`src/rtl/uart_axi_lite.sv`:
```
// UART with an AXI4-Lite register interface: 16-deep TX and RX byte FIFOs,
// 8N1 framing, a sticky overrun and frame-error status, and FIFO flush control.
module uart_axi_lite #(
  parameter int CLK_PER_BIT = 868
) (
  input  logic        clk,
  input  logic        rst,
  input  logic [3:0]  axi_araddr,
  input  logic        axi_arvalid,
  output logic        axi_arready,
  input  logic [2:0]  axi_arprot,
  output logic [31:0] axi_rdata,
  output logic [1:0]  axi_rresp,
  output logic        axi_rvalid,
  input  logic        axi_rready,
  input  logic [3:0]  axi_awaddr,
  input  logic        axi_awvalid,
  output logic        axi_awready,
  input  logic [2:0]  axi_awprot,
  input  logic [31:0] axi_wdata,
  input  logic [3:0]  axi_wstrb,
  input  logic        axi_wvalid,
  output logic        axi_wready,
  output logic [1:0]  axi_bresp,
  output logic        axi_bvalid,
  input  logic        axi_bready,
  input  logic        rxd,
  output logic        txd
);

  localparam int BW = $clog2(CLK_PER_BIT);
  localparam logic [BW-1:0] BAUD_LAST = BW'(CLK_PER_BIT - 1);
  localparam logic [BW-1:0] BAUD_HALF = BW'(CLK_PER_BIT / 2 - 1);

  localparam logic [1:0] REG_RX   = 2'd0;
  localparam logic [1:0] REG_TX   = 2'd1;
  localparam logic [1:0] REG_STAT = 2'd2;
  localparam logic [1:0] REG_CTRL = 2'd3;

  typedef enum logic [1:0] {TX_IDLE, TX_START, TX_DATA, TX_STOP} tx_state_t;
  typedef enum logic [1:0] {RX_IDLE, RX_START, RX_DATA, RX_STOP} rx_state_t;

  // Protection, strobes, upper data bits and byte-offset address bits carry no meaning here.
  logic unused_inputs;
  assign unused_inputs = ^{axi_arprot, axi_awprot, axi_wstrb, axi_wdata[31:8],
                           axi_araddr[1:0], axi_awaddr[1:0]};

  tx_state_t        tx_state;
  logic [BW-1:0]    tx_baud;
  logic [2:0]       tx_bit;
  logic [7:0]       tx_shift;
  rx_state_t        rx_state;
  logic [BW-1:0]    rx_baud;
  logic [2:0]       rx_bit;
  logic [7:0]       rx_shift;
  logic             rx_s1;
  logic             rx_s2;

  logic [7:0]       tx_mem [16];
  logic [3:0]       tx_wr;
  logic [3:0]       tx_rd;
  logic [4:0]       tx_count;
  logic [7:0]       rx_mem [16];
  logic [3:0]       rx_wr;
  logic [3:0]       rx_rd;
  logic [4:0]       rx_count;

  logic             overrun;
  logic             frame_err;
  logic             rd_stat;

  logic [1:0]       rd_sel;
  logic [1:0]       wr_sel;
  logic             ar_hs;
  logic             aw_hs;
  logic             tx_full;
  logic             tx_empty;
  logic             rx_full;
  logic             rx_empty;
  logic             tx_pop;
  logic             tx_push;
  logic             tx_clear;
  logic             rx_pop;
  logic             rx_push;
  logic             rx_clear;
  logic             rx_frame_done;
  logic             overrun_set;
  logic             frame_set;
  logic             stat_clear;
  logic [31:0]      stat_word;

  // Ready is granted combinationally so one transfer completes every two cycles; held low in reset.
  assign axi_arready = axi_arvalid && !axi_rvalid && !rst;
  assign axi_awready = axi_awvalid && axi_wvalid && !axi_bvalid && !rst;
  assign axi_wready  = axi_awready;
  assign axi_rresp   = 2'b00;
  assign axi_bresp   = 2'b00;

  assign rd_sel = axi_araddr[3:2];
  assign wr_sel = axi_awaddr[3:2];
  assign ar_hs  = axi_arvalid && axi_arready;
  assign aw_hs  = axi_awready;

  assign tx_full  = tx_count[4];
  assign tx_empty = (tx_count == 5'd0);
  assign rx_full  = rx_count[4];
  assign rx_empty = (rx_count == 5'd0);

  assign tx_pop   = (tx_state == TX_IDLE) && !tx_empty;
  assign tx_push  = aw_hs && (wr_sel == REG_TX) && (!tx_full || tx_pop);
  assign tx_clear = aw_hs && (wr_sel == REG_CTRL) && axi_wdata[0];

  assign rx_frame_done = (rx_state == RX_STOP) && (rx_baud == BAUD_LAST);
  assign rx_pop        = ar_hs && (rd_sel == REG_RX) && !rx_empty;
  assign rx_push       = rx_frame_done && rx_s2 && (!rx_full || rx_pop);
  assign rx_clear      = aw_hs && (wr_sel == REG_CTRL) && axi_wdata[1];
  assign overrun_set   = rx_frame_done && rx_s2 && rx_full && !rx_pop;
  assign frame_set     = rx_frame_done && !rx_s2;
  assign stat_clear    = axi_rvalid && axi_rready && rd_stat;

  assign stat_word = {25'd0, frame_err, overrun, 1'b0, tx_full, tx_empty, rx_full, !rx_empty};

  // TX FIFO storage; entries need no reset because the count gates every read.
  always_ff @(posedge clk) begin
    if (tx_push) tx_mem[tx_wr] <= axi_wdata[7:0];
  end

  // TX FIFO pointers and count; a flush wins over any push or pop in the same cycle.
  always_ff @(posedge clk or posedge rst) begin
    if (rst) begin
      tx_wr    <= 4'd0;
      tx_rd    <= 4'd0;
      tx_count <= 5'd0;
    end else if (tx_clear) begin
      tx_wr    <= 4'd0;
      tx_rd    <= 4'd0;
      tx_count <= 5'd0;
    end else begin
      if (tx_push) tx_wr <= tx_wr + 4'd1;
      if (tx_pop)  tx_rd <= tx_rd + 4'd1;
      tx_count <= tx_count + 5'(tx_push) - 5'(tx_pop);
    end
  end

  // RX FIFO storage, written with the assembled byte at the end of a good frame.
  always_ff @(posedge clk) begin
    if (rx_push) rx_mem[rx_wr] <= rx_shift;
  end

  // RX FIFO pointers and count; a flush wins over any push or pop in the same cycle.
  always_ff @(posedge clk or posedge rst) begin
    if (rst) begin
      rx_wr    <= 4'd0;
      rx_rd    <= 4'd0;
      rx_count <= 5'd0;
    end else if (rx_clear) begin
      rx_wr    <= 4'd0;
      rx_rd    <= 4'd0;
      rx_count <= 5'd0;
    end else begin
      if (rx_push) rx_wr <= rx_wr + 4'd1;
      if (rx_pop)  rx_rd <= rx_rd + 4'd1;
      rx_count <= rx_count + 5'(rx_push) - 5'(rx_pop);
    end
  end

  // Sticky error flags: a new event outranks a STAT-read clear landing in the same cycle.
  always_ff @(posedge clk or posedge rst) begin
    if (rst) begin
      overrun   <= 1'b0;
      frame_err <= 1'b0;
    end else begin
      if (overrun_set)     overrun <= 1'b1;
      else if (stat_clear) overrun <= 1'b0;
      if (frame_set)       frame_err <= 1'b1;
      else if (stat_clear) frame_err <= 1'b0;
    end
  end

  // Read channel: capture the addressed register at address acceptance and hold it until taken.
  always_ff @(posedge clk or posedge rst) begin
    if (rst) begin
      axi_rvalid <= 1'b0;
      axi_rdata  <= 32'd0;
      rd_stat    <= 1'b0;
    end else if (ar_hs) begin
      axi_rvalid <= 1'b1;
      rd_stat    <= (rd_sel == REG_STAT);
      case (rd_sel)
        REG_RX:   axi_rdata <= rx_empty ? 32'd0 : {24'd0, rx_mem[rx_rd]};
        REG_STAT: axi_rdata <= stat_word;
        default:  axi_rdata <= 32'd0;
      endcase
    end else if (axi_rvalid && axi_rready) begin
      axi_rvalid <= 1'b0;
      rd_stat    <= 1'b0;
    end
  end

  // Write response: raised the cycle after the write is accepted, held until the master takes it.
  always_ff @(posedge clk or posedge rst) begin
    if (rst)                          axi_bvalid <= 1'b0;
    else if (aw_hs)                   axi_bvalid <= 1'b1;
    else if (axi_bvalid && axi_bready) axi_bvalid <= 1'b0;
  end

  // Transmitter: pops a byte when idle and shifts it out 8N1, LSB first, with txd registered.
  always_ff @(posedge clk or posedge rst) begin
    if (rst) begin
      tx_state <= TX_IDLE;
      txd      <= 1'b1;
      tx_baud  <= '0;
      tx_bit   <= 3'd0;
      tx_shift <= 8'd0;
    end else begin
      case (tx_state)
        TX_IDLE: begin
          txd     <= 1'b1;
          tx_baud <= '0;
          tx_bit  <= 3'd0;
          if (tx_pop) begin
            tx_shift <= tx_mem[tx_rd];
            txd      <= 1'b0;
            tx_state <= TX_START;
          end
        end
        TX_START: begin
          if (tx_baud == BAUD_LAST) begin
            tx_baud  <= '0;
            txd      <= tx_shift[0];
            tx_state <= TX_DATA;
          end else begin
            tx_baud <= tx_baud + BW'(1);
          end
        end
        TX_DATA: begin
          if (tx_baud == BAUD_LAST) begin
            tx_baud <= '0;
            if (tx_bit == 3'd7) begin
              txd      <= 1'b1;
              tx_state <= TX_STOP;
            end else begin
              tx_bit   <= tx_bit + 3'd1;
              tx_shift <= {1'b0, tx_shift[7:1]};
              txd      <= tx_shift[1];
            end
          end else begin
            tx_baud <= tx_baud + BW'(1);
          end
        end
        TX_STOP: begin
          if (tx_baud == BAUD_LAST) begin
            tx_baud  <= '0;
            tx_state <= TX_IDLE;
          end else begin
            tx_baud <= tx_baud + BW'(1);
          end
        end
        default: tx_state <= TX_IDLE;
      endcase
    end
  end

  // Two-flop synchronizer for the asynchronous serial input; idles high.
  always_ff @(posedge clk or posedge rst) begin
    if (rst) begin
      rx_s1 <= 1'b1;
      rx_s2 <= 1'b1;
    end else begin
      rx_s1 <= rxd;
      rx_s2 <= rx_s1;
    end
  end

  // Receiver: confirms the start bit at mid-bit, then samples data and stop one bit apart.
  always_ff @(posedge clk or posedge rst) begin
    if (rst) begin
      rx_state <= RX_IDLE;
      rx_baud  <= '0;
      rx_bit   <= 3'd0;
      rx_shift <= 8'd0;
    end else begin
      case (rx_state)
        RX_IDLE: begin
          rx_baud <= '0;
          rx_bit  <= 3'd0;
          if (!rx_s2) rx_state <= RX_START;
        end
        RX_START: begin
          if (rx_baud == BAUD_HALF) begin
            rx_baud  <= '0;
            rx_state <= rx_s2 ? RX_IDLE : RX_DATA;
          end else begin
            rx_baud <= rx_baud + BW'(1);
          end
        end
        RX_DATA: begin
          if (rx_baud == BAUD_LAST) begin
            rx_baud  <= '0;
            rx_shift <= {rx_s2, rx_shift[7:1]};
            if (rx_bit == 3'd7) rx_state <= RX_STOP;
            else                rx_bit   <= rx_bit + 3'd1;
          end else begin
            rx_baud <= rx_baud + BW'(1);
          end
        end
        RX_STOP: begin
          if (rx_baud == BAUD_LAST) begin
            rx_baud  <= '0;
            rx_state <= RX_IDLE;
          end else begin
            rx_baud <= rx_baud + BW'(1);
          end
        end
        default: rx_state <= RX_IDLE;
      endcase
    end
  end

endmodule

```
`config.mk`:
```
export PLATFORM = asap7
export DESIGN_NAME = uart_axi_lite
export DESIGN_NICKNAME = d
export VERILOG_FILES = /design/src/rtl/uart_axi_lite.sv
export SDC_FILE = /design/constraint.sdc
export NUM_CORES = 1
export LEC_CHECK = 0
export BUFFER_PORTS_ARGS = -buffer_cell BUFx2_ASAP7_75t_R
export CAP_MARGIN = 25
export CELL_PAD_IN_SITES_DETAIL_PLACEMENT = 1
export CELL_PAD_IN_SITES_GLOBAL_PLACEMENT = 2
export CORE_MARGIN = 3
export CORE_UTILIZATION = 30
export CORNER = WC
export CTS_BUF_LIST = BUFx4_ASAP7_75t_R BUFx8_ASAP7_75t_R
export DETAILED_ROUTE_END_ITERATION = 16
export GPL_ROUTABILITY_DRIVEN = 0
export PLACE_DENSITY_LB_ADDON = 0.1
export RECOVER_POWER = 100
export SYNTH_ARGS = -nofsm -noshare
export SYNTH_HDL_FRONTEND = slang
export SYNTH_SLANG_ARGS = --single-unit
export TNS_END_PERCENT = 10
```
`constraint.sdc`:
```
# times in ps, capacitances in fF
create_clock -name clk -period 2280 [get_ports clk]
set_input_delay 228 -clock clk [delete_from_list [all_inputs] [get_ports clk]]
set_output_delay 228 -clock clk [all_outputs]
set_load 5 [all_outputs]
```
==> results.py, run 1 <==
metrics = {
    "yosys": {
        "syn_avg_cell_area_um2": 0.133,
        "synth_cell_types": 41,
        "yosysWarnings": 1,
        "async_reset_ff_frac": 0.256,
        "netlist_area_um2": 249,
        "synth_seq_cells": 344,
        "ys_seq_area_frac": 0.433,
        "syn-instance-count": 1880,
        "synth_flop_cell": "DFFHQNx1",
    },
    "detailed_routing": {
        "viasPerCell": 7.46,
        "ant_nets": 0,
        "drc_errors": 0,
        "dr.pass1.iters": 6,
        "wl_per_cell_um": 2.86,
        "drt_wl_total_um": 6370,
        "vias": 16600,
        "drt_iter0_drc": 262,
    },
    "power_and_ir_drop": {
        "vdd_drop_max_mv": 0.541,
        "p_sw_frac": 0.280,
        "power_switching_mw": 0.0993,
        "seq_power_share": 0.404,
        "power-per-cell-area_nw_per_um2": 1330,
        "internal-power_mw": 0.252,
        "power_frac_clock": 0.379,
        "leakagePower_nw": 3320,
        "pwr-share-comb": 0.216,
        "totalPowerFinal_mw": 0.354,
    },
    "global_routing": {
        "overflow": 0,
        "grt_max_degree": 56,
        "first_global_vias": 15200,
        "grt_first_pass_wirelength_um": 9350,
        "grt_use_total": 0.0613,
    },
    "outcome": {
        "status": "finished with violations",
        "violations": "max-slew violations",
    },
    "worst_setup_path": {
        "endpoint_kind": "flop",
        "critical_path.startpoint_type": "input port",
        "crit_required_ps": 2377,
        "cp.arrival_ps": 832,
        "path_class": "input port to flop",
        "worst-path-max-fanout": 17,
    },
    "finish": {
        "instances_no_fill": 2227,
        "nets": 1987,
        "nFillCells": 4447,
        "syn_to_final_growth_pct": 6.59,
        "diodes": 0,
        "drive_above_1_share": 0.318,
    },
    "clocking": {
        "cts_buffers": 47,
        "hold_buffers": 0,
        "clock_sinks": 344,
        "cts_resized": 0,
        "clk_pin_slew_ps": 20,
        "cts_max_level": 2,
        "cts_tree": "done",
        "post-cts-setup-buffers": 0,
        "clockBufferDepth": 3,
        "cts-root-buf": "BUFx8",
        "clock_latency_ps": 126,
    },
    "timing": {
        "maxSlewViolCount": 54,
        "period_share": 0.322,
        "relSlewSlack": -0.0831,
        "period_needed_ps": 735,
        "finalHoldViolCount": 0,
        "skew_ps": 10.5,
        "worstMarginPinSlew_ps": 347,
        "grt_setup_unrepaired": "false",
        "setup_tns_ps": 0,
        "setup_slack_ps": 1545,
        "setup_violations": 0,
        "maxClockFrequency_mhz": 1360,
    },
    "placed_design": {
        "pre_cts_slack_ps": 1501,
        "dp.cells": 2141,
        "numPortBuffers": 33,
        "post-dp-hpwl_um": 4210,
    },
    "floorplanning": {
        "die_x_um": 34.8,
        "row_count": 105,
        "die_h_um": 34.8,
        "initial_utilization": 0.305,
        "coreArea_um2": 816,
        "ios": 100,
        "die_area_um2": 1210,
    },
    "worst_hold_path": {
        "hold_path_class": "flop to flop",
    },
    "flow_run": {
        "max_cap_viol_count": 0,
    },
}
[worst max-delay path, cell delays in order]
cell,delay [ps]
BUFx2,25
INVx1,90
AND5x1,128
NAND2x1,82
OR5x1,177
NAND2x1,44
OA21x2,39
[layout by cell type (no fill, tap or decap), types with 48 or more instances in the layout]
cell type | Yosys | final
AO21x1 | 67 | 67
DFFHQNx1 | 256 | 256
INVx1 | 159 | 160
OR3x1 | 68 | 68
BUFx2 | 149 | 51
OA21x2 | 135 | 135
AND2x2 | 201 | 202
TIEHIx1 | 1 | 88
NAND2x1 | 255 | 256
BUFx8 | 0 | 58
AOI21x1 | 143 | 143
DFFASRHQNx1 | 88 | 88
OA211x2 | 93 | 93
AND3x1 | 48 | 48
[power by group through the flow]
| stage | registers [mW] | logic, mW | clock network (mW) |
|---|---|---|---|
| floorplan | 0.146 | 0.0649 | 0 |
| global placement | 0.147 | 0.0774 | 0 |
| detailed placement | 0.147 | 0.0774 | 0 |
| CTS | 0.143 | 0.0777 | 0.137 |
| global route | 0.143 | 0.0808 | 0.143 |
| finish | 0.143 | 0.0767 | 0.134 |
[layout make-up]
class	count	area [um^2]	share of cell area
clock buffer	81	12.5	0.0470
clock inverter	5	0.350	0.00132
inverter	160	7.00	0.0263
multi-input combinational	1203	121	0.455
sequential	344	108	0.407
tap	263	7.67	0.0289
tie	116	5.07	0.0191
timing repair buffer	55	4.18	0.0158
[routing by layer]
layer / wire length [um] / vias to the layer above / track usage
M1: - / 6277 / -
M2: 3030 / 9684 / 0.159
M3: 2830 / 537 / 0.113
M4: 364 / 115 / 0.0146
M5: 147 / 0 / 0.0114
M6: 0 / 0 / 0
M7: 0 / - / 0
[worst paths after layout]
kind / start / end / slack [ps] / depth (start not counted)
worst min register to register: rx_s1 / rx_s2 / 68 / 1
worst min-delay path: rx_s1 / rx_s2 / 68 / 1
max in group asynchronous: rst / txd / 1838 / 3
min in group asynchronous: rst / rd_stat / 159 / 2
worst max-delay path: rst / tx_mem[14][5] / 1545 / 7
worst max register to register: tx_state[0] / tx_mem[14][6] / 1579 / 5
[synth_stat cells (all sizes together), types with 2 or more instances]
cell type / count / area share
AND2: 202 / 0.071
AND3: 48 / 0.017
AND4: 17 / 0.0070
AND5: 8 / 0.0066
AO21: 67 / 0.024
AO22: 10 / 0.0053
AO221: 10 / 0.0058
AO32: 9 / 0.0042
AO33: 8 / 0.0047
AOI21: 143 / 0.067
AOI211: 2 / 0.0014
AOI22: 4 / 0.0023
BUF: 171 / 0.051
DFFASRHQN: 88 / 0.13
DFFHQN: 256 / 0.30
FA: 2 / 0.0016
INV: 160 / 0.028
NAND2: 256 / 0.090
NOR2: 18 / 0.0063
NOR3: 2 / 0.0013
OA21: 135 / 0.055
OA211: 93 / 0.044
OAI21: 7 / 0.0033
OAI22: 5 / 0.0029
OR2: 18 / 0.0063
OR3: 68 / 0.024
OR4: 25 / 0.010
OR5: 20 / 0.0094
XNOR2: 18 / 0.012
XOR2: 5 / 0.0032
[per-stage QoR]
| step | utilization | hold WS (ps) | instance area [um^2] |
|---|---|---|---|
| after floorplan | - | 67.2 | 254 |
| after CTS | 0.326 | 68.6 | 266 |
| after global routing | 0.326 | 73.0 | 266 |
| after global placement | 0.311 | 69.5 | 253 |
| after detailed placement | 0.311 | 68.5 | 253 |
| final | 0.326 | 68.2 | 266 |
[flip-flops by register name (all words and copies together) (netlist names), 5 cells and up]
| register | cells |
|---|---|
| tx_shift | 8 |
| tx_mem | 128 |
| rx_shift | 8 |
| tx_count | 5 |
| tx_baud | 10 |
| axi_rdata | 8 |
| rx_count | 5 |
| rx_mem | 128 |
| rx_baud | 10 |
[cell families (layout without fill, tap and decap cells)]
| kind of cell | count (synthesis) | after routing | share of synthesized area |
|---|---|---|---|
| adders and majority gates | 3 | 3 | 0.00216 |
| buffers and inverters | 331 | 301 | 0.0794 |
| and+or+nand+nor | 682 | 682 | 0.249 |
| AOI/OAI and AO/OA | 495 | 495 | 0.221 |
| xor gates and xnor gates | 23 | 23 | 0.0148 |
| DFF | 344 | 344 | 0.433 |
| other | 2 | 116 | 0.000351 |
Note: power is estimated with default switching activity, not from simulation.
==> run 2: changes to the inputs <==
- ABC_AREA: default -> 1
- clock period: 2280 -> 690 ps (I/O delays scaled with it)
==> run 2 against run 1 <==
The flow still finishes with violations (max-slew violations). Clock skew decreased by 1.5 ps. Synthesized area decreased by 0.86%. Critical endpoint is now tx_mem[8][2]. First-iteration DRC count increased by 4.6%. Worst hold slack got worse by 57 ps. Clock power increased to 3.3 times the previous value.
==> results.py, run 2 <==
metrics = {
    "outcome": {
        "status": "finished with violations",
        "violations": "max-slew violations",
    },
    "yosys": {
        "synth_seq_cells": 344,
        "synth.most_common_cell": "AO21x1",
        "yosysWarnings": 1,
        "synth_area_leader_cell": "DFFHQNx1",
        "synth_cell_types": 45,
        "synth_top_cell_area_share": 0.302,
        "ys_top_cells_by_area": "DFFHQNx1 30%, DFFASRHQNx1 13%, AO21x1 9.7%",
        "synth_flop_cell": "DFFHQNx1",
        "ys_seq_area_frac": 0.437,
        "syn_avg_cell_area_um2": 0.134,
        "syn-instance-count": 1846,
        "netlist_area_um2": 247,
        "async_reset_ff_frac": 0.256,
        "synth_common_cells": "273 x AO21x1, 256 x DFFHQNx1, 231 x NAND2x1, 139 x INVx1",
    },
    "placed_design": {
        "post-dp-hpwl_um": 4290,
        "numPortBuffers": 33,
        "pre_cts_slack_ps": 87.7,
    },
    "clocking": {
        "hold_buffers": 10,
        "clock_sinks": 344,
        "clock_latency_ps": 125,
        "cts_tree": "done",
        "cts_resized": 0,
        "clk_pin_slew_ps": 20,
        "post-cts-setup-buffers": 0,
        "clockBufferDepth": 3,
        "cts-root-buf": "BUFx8",
        "cts_buffers": 49,
        "cts_max_level": 2,
    },
    "global_routing": {
        "grt_use_total": 0.0604,
        "overflow": 0,
        "first_global_vias": 15400,
        "grt_first_pass_wirelength_um": 9110,
        "grt_max_degree": 58,
    },
    "finish": {
        "nFillCells": 4490,
        "drive_above_1_share": 0.196,
        "largestRegisters": "rx_mem x128, tx_mem x128",
        "final_common_cell": "AO21x1",
        "syn_to_final_growth_pct": 7.42,
        "nets": 2012,
        "layout_common_cells": "273 x AO21x1, 256 x DFFHQNx1, 234 x NAND2x1",
        "diodes": 0,
    },
    "timing": {
        "maxClockFrequency_mhz": 1620,
        "maxSlewViolCount": 58,
        "hold-worst-slack_ps": 11.2,
        "finalHoldViolCount": 0,
        "setup_violations": 0,
        "grt_setup_unrepaired": "false",
        "period_needed_ps": 617,
        "setup_tns_ps": 0,
        "period_share": 0.894,
        "relSlewSlack": -0.314,
        "skew_ps": 9.02,
        "setup_slack_ps": 73.2,
        "worstMarginPinSlew_ps": 420,
    },
    "floorplanning": {
        "die_x_um": 34.7,
        "ios": 100,
        "coreArea_um2": 813,
        "row_count": 105,
        "initial_utilization": 0.304,
        "die_h_um": 34.7,
        "die_area_um2": 1200,
    },
    "detailed_routing": {
        "dr.pass1.iters": 3,
        "drt_wl_total_um": 6130,
        "ant_nets": 0,
        "vias": 15900,
        "dr_wl_m3_um": 3210,
        "drc_errors": 0,
        "viasPerCell": 7.06,
        "wl_per_cell_um": 2.72,
        "route.m4.wl_um": 236,
        "drt_iter0_drc": 274,
        "m2_length_um": 2490,
    },
    "worst_setup_path": {
        "endpoint_kind": "flop",
        "cpMostUsedCell": "NAND2x1",
        "worst-path-max-fanout": 16,
        "crit_chain": "AND2x2, INVx1, AOI21x1, NAND2x2, NOR2x1, NAND2x1, INVx3, NAND2x1, OA21x2",
        "crit_required_ps": 790,
        "slowest_delay_ps": 114,
        "cp.arrival_ps": 717,
        "critical_path.startpoint_type": "flop",
        "crit_slowest_cell": "NAND2x1",
        "path_class": "flop to flop",
    },
    "power_and_ir_drop": {
        "power-per-cell-area_nw_per_um2": 4240,
        "leakagePower_nw": 3140,
        "vdd_drop_max_mv": 1.34,
        "totalPowerFinal_mw": 1.13,
    },
    "flow_run": {
        "max_cap_viol_count": 0,
    },
    "worst_hold_path": {
        "hold_path_class": "input port to flop",
    },
}
run 2: final cells by class:
cell class              instances  area (um^2)  area share
clock inverters                 5        0.408     0.00154
inverters                     144         6.46      0.0243
multi-input cells            1212          119       0.449
well taps                     263         7.67      0.0289
clock buffers                  82         12.4      0.0466
repair buffers                 85         6.34      0.0239
flip-flops and latches        344          108       0.407
tie cells                     116         5.07      0.0191
run 2: path summary, 6_finish.rpt:
path,end,cells after the start,startpoint,slack [ps]
worst max-delay path,tx_mem[8][2],9,tx_state[1],73
worst min-delay path,tx_mem[5][6],2,axi_wdata[6],11
worst max register to register,tx_mem[8][2],9,tx_state[1],73
worst min register to register,rx_s2,1,rx_s1,70
max in group asynchronous,rx_shift[0],4,rst,334
min in group asynchronous,axi_bvalid,3,rst,86
run 2: logic make-up after synthesis:
family | after synthesis | share of synthesized area
xor+xnor | 9 | 0.00584
flops | 344 | 0.437
other cells | 2 | 0.000354
fa+ha+maj | 2 | 0.00165
compound gates | 625 | 0.262
buf+inv | 288 | 0.0774
simple gates | 576 | 0.216
run 2: where the power goes:
group          internal, mW  leakage [nW]  switching [mW]
Clock                 0.266           232           0.177
Sequential            0.458          1030          0.0189
Combinational        0.0898          1870           0.112
run 2: metal layers:
layer  up-vias  part of all wire  global-route usage
M7           -                 0                   0
M2        9166              0.41               0.129
M3         336              0.52               0.135
M4         127             0.039              0.0122
M6           0                 0                   0
M5           2             0.031              0.0134
M1        6258                 -                   -
run 2: critical path: cells and delay by family, from the launching register on:
family	cells	cell delay, ps
AOI/OAI and AO/OA	2	102
buffers and inverters	2	76
and+or+nand+nor	5	290
DFF	1	112
run 2: stage by stage:
step / cell area (um^2) / std cells / util
4_1_cts: 266 / 2251 / 0.328
3_5_place_dp: 253 / 2154 / 0.311
2_1_floorplan: 252 / 1960 / -
3_3_place_gp: 253 / 2154 / 0.311
5_1_grt: 265 / 2251 / 0.327
6_report: 265 / 2251 / 0.327
==> run 3: changes to the inputs <==
- ABC_AREA: 1 -> default
==> run 3 against run 2 <==
The flow still finishes with violations (max-slew violations). Via count grew 4.2%. First-iteration DRC count up 30%. Critical path type unchanged. Die area is 0.72% higher. Sequential cell count unchanged. Power increased by 1.8%. Largest cell class unchanged. Clock-buffer cell count is 10 lower.
==> results.py, run 3 (same netlist as run 1, synthesis figures left out) <==
metrics = {
    "outcome": {
        "status": "finished with violations",
        "violations": "max-slew violations",
    },
    "clocking": {
        "hold_buffers": 11,
        "clk_pin_slew_ps": 22,
        "cts_tree": "done",
        "post-cts-setup-buffers": 0,
        "cts_buffers": 48,
        "cts-root-buf": "BUFx8",
        "cts_max_level": 2,
        "clock_sinks": 344,
        "cts_resized": 0,
        "clock_latency_ps": 127,
        "clockBufferDepth": 3,
    },
    "global_routing": {
        "overflow": 0,
        "first_global_vias": 15300,
        "grt_first_pass_wirelength_um": 9320,
        "grt_use_total": 0.0610,
        "grt_max_degree": 69,
    },
    "finish": {
        "layout_common_cells": "256 x DFFHQNx1, 255 x NAND2x1, 202 x AND2x2",
        "utilization": 0.328,
        "instances_no_fill": 2260,
        "final_common_cell": "DFFHQNx1",
        "nets": 2024,
        "largestRegisters": "rx_mem x128, tx_mem x128",
        "diodes": 0,
        "nFillCells": 4476,
        "syn_to_final_growth_pct": 7.41,
        "drive_above_1_share": 0.331,
    },
    "floorplanning": {
        "die_area_um2": 1210,
        "die_x_um": 34.8,
        "ios": 100,
        "initial_utilization": 0.305,
        "row_count": 105,
        "coreArea_um2": 816,
        "die_h_um": 34.8,
    },
    "worst_setup_path": {
        "endpoint_kind": "flop",
        "cp.arrival_ps": 721,
        "worst-path-max-fanout": 68,
        "path_class": "flop to flop",
        "crit_slowest_cell": "BUFx2",
        "crit_required_ps": 778,
        "crit_chain": "BUFx2, AND2x2, AO21x1, AO32x1, AO221x1, OA211x2, OAI22x1",
        "slowest_delay_ps": 156,
        "worstRegToRegCells": 7,
        "critical_path.startpoint_type": "flop",
    },
    "timing": {
        "skew_ps": 11.4,
        "grt_setup_unrepaired": "false",
        "finalHoldViolCount": 0,
        "worstMarginPinSlew_ps": 430,
        "setup_violations": 0,
        "maxClockFrequency_mhz": 1580,
        "maxSlewViolCount": 69,
        "period_share": 0.916,
        "period_needed_ps": 632,
        "setup_tns_ps": 0,
        "relSlewSlack": -0.343,
    },
    "worst_hold_path": {
        "hold_path_class": "input port to flop",
        "hold_depth": 3,
    },
    "power_and_ir_drop": {
        "power_frac_clock": 0.369,
        "internal-power_mw": 0.812,
        "leakagePower_nw": 3360,
        "seq_power_share": 0.414,
        "totalPowerFinal_mw": 1.15,
        "power_switching_mw": 0.331,
        "power-per-cell-area_nw_per_um2": 4280,
        "pwr-share-comb": 0.218,
        "p_sw_frac": 0.289,
        "vdd_drop_max_mv": 1.43,
    },
    "detailed_routing": {
        "viasPerCell": 7.33,
        "drc_errors": 0,
        "dr.pass1.iters": 4,
        "vias": 16600,
        "drt_iter0_drc": 356,
        "wl_per_cell_um": 2.80,
        "drt_wl_total_um": 6330,
        "ant_nets": 0,
    },
    "placed_design": {
        "numPortBuffers": 33,
        "dp.cells": 2166,
        "post-dp-hpwl_um": 4240,
    },
    "flow_run": {
        "max_cap_viol_count": 0,
    },
}
==> run 3: final timing paths <==
path / slack, ps / startpoint / to
min in group asynchronous: 96 / rst / axi_rvalid
max in group asynchronous: 292 / rst / axi_bvalid
worst min-delay path: 19 / axi_araddr[3] / axi_rdata[0]
worst min register to register: 69 / rx_s1 / rx_s2
worst max-delay path: 58 / tx_rd[0] / tx_shift[6]
worst max register to register: 58 / tx_rd[0] / tx_shift[6]
==> run 3: final cells by class <==
type                    instances  area, um^2  area share
clock inverters                11       0.787     0.00294
tie cells                     116        5.07      0.0190
flip-flops and latches        344         108       0.403
repair buffers                 91        6.77      0.0253
well taps                     263        7.67      0.0286
clock buffers                  72        11.3      0.0421
inverters                     160        7.01      0.0262
multi-input cells            1203         121       0.452
==> run 3: per-stage QoR <==
stage / cell area, um^2 / setup WS, ps / hold slack, ps
floorplan: 254 / 7.34 / 50.1
global placement: 255 / 75.0 / 69.0
detailed placement: 255 / 74.1 / 68.8
CTS: 268 / 76.1 / 9.02
global route: 268 / 33.1 / 8.43
finish: 268 / 57.7 / 18.8
==> run 3: power groups by stage <==
stage                     clock network, mW  registers [mW]  logic, mW
after floorplan                           0           0.480      0.209
after global routing                  0.452           0.475      0.263
after detailed placement                  0           0.487      0.252
after global placement                    0           0.487      0.252
after CTS                             0.433           0.474      0.253
final                                 0.423           0.474      0.249
==> run 3: per-layer routing <==
metal | vias up | GRT usage | wire, um
M6 | 0 | 0 | 0
M4 | 111 | 0.0139 | 352
M3 | 484 | 0.114 | 2830
M1 | 6347 | - | -
M5 | 0 | 0.0114 | 145
M2 | 9613 | 0.157 | 3000
M7 | - | 0 | 0
==> run 3: worst max-delay path, delay by kind of cell, from the launching register on <==
kind / cells / cell delay [ps]
flip-flops: 1 / 102
AND/OR/NAND/NOR: 1 / 83
buffers and inverters: 1 / 156
AO/OA/AOI/OAI: 5 / 229
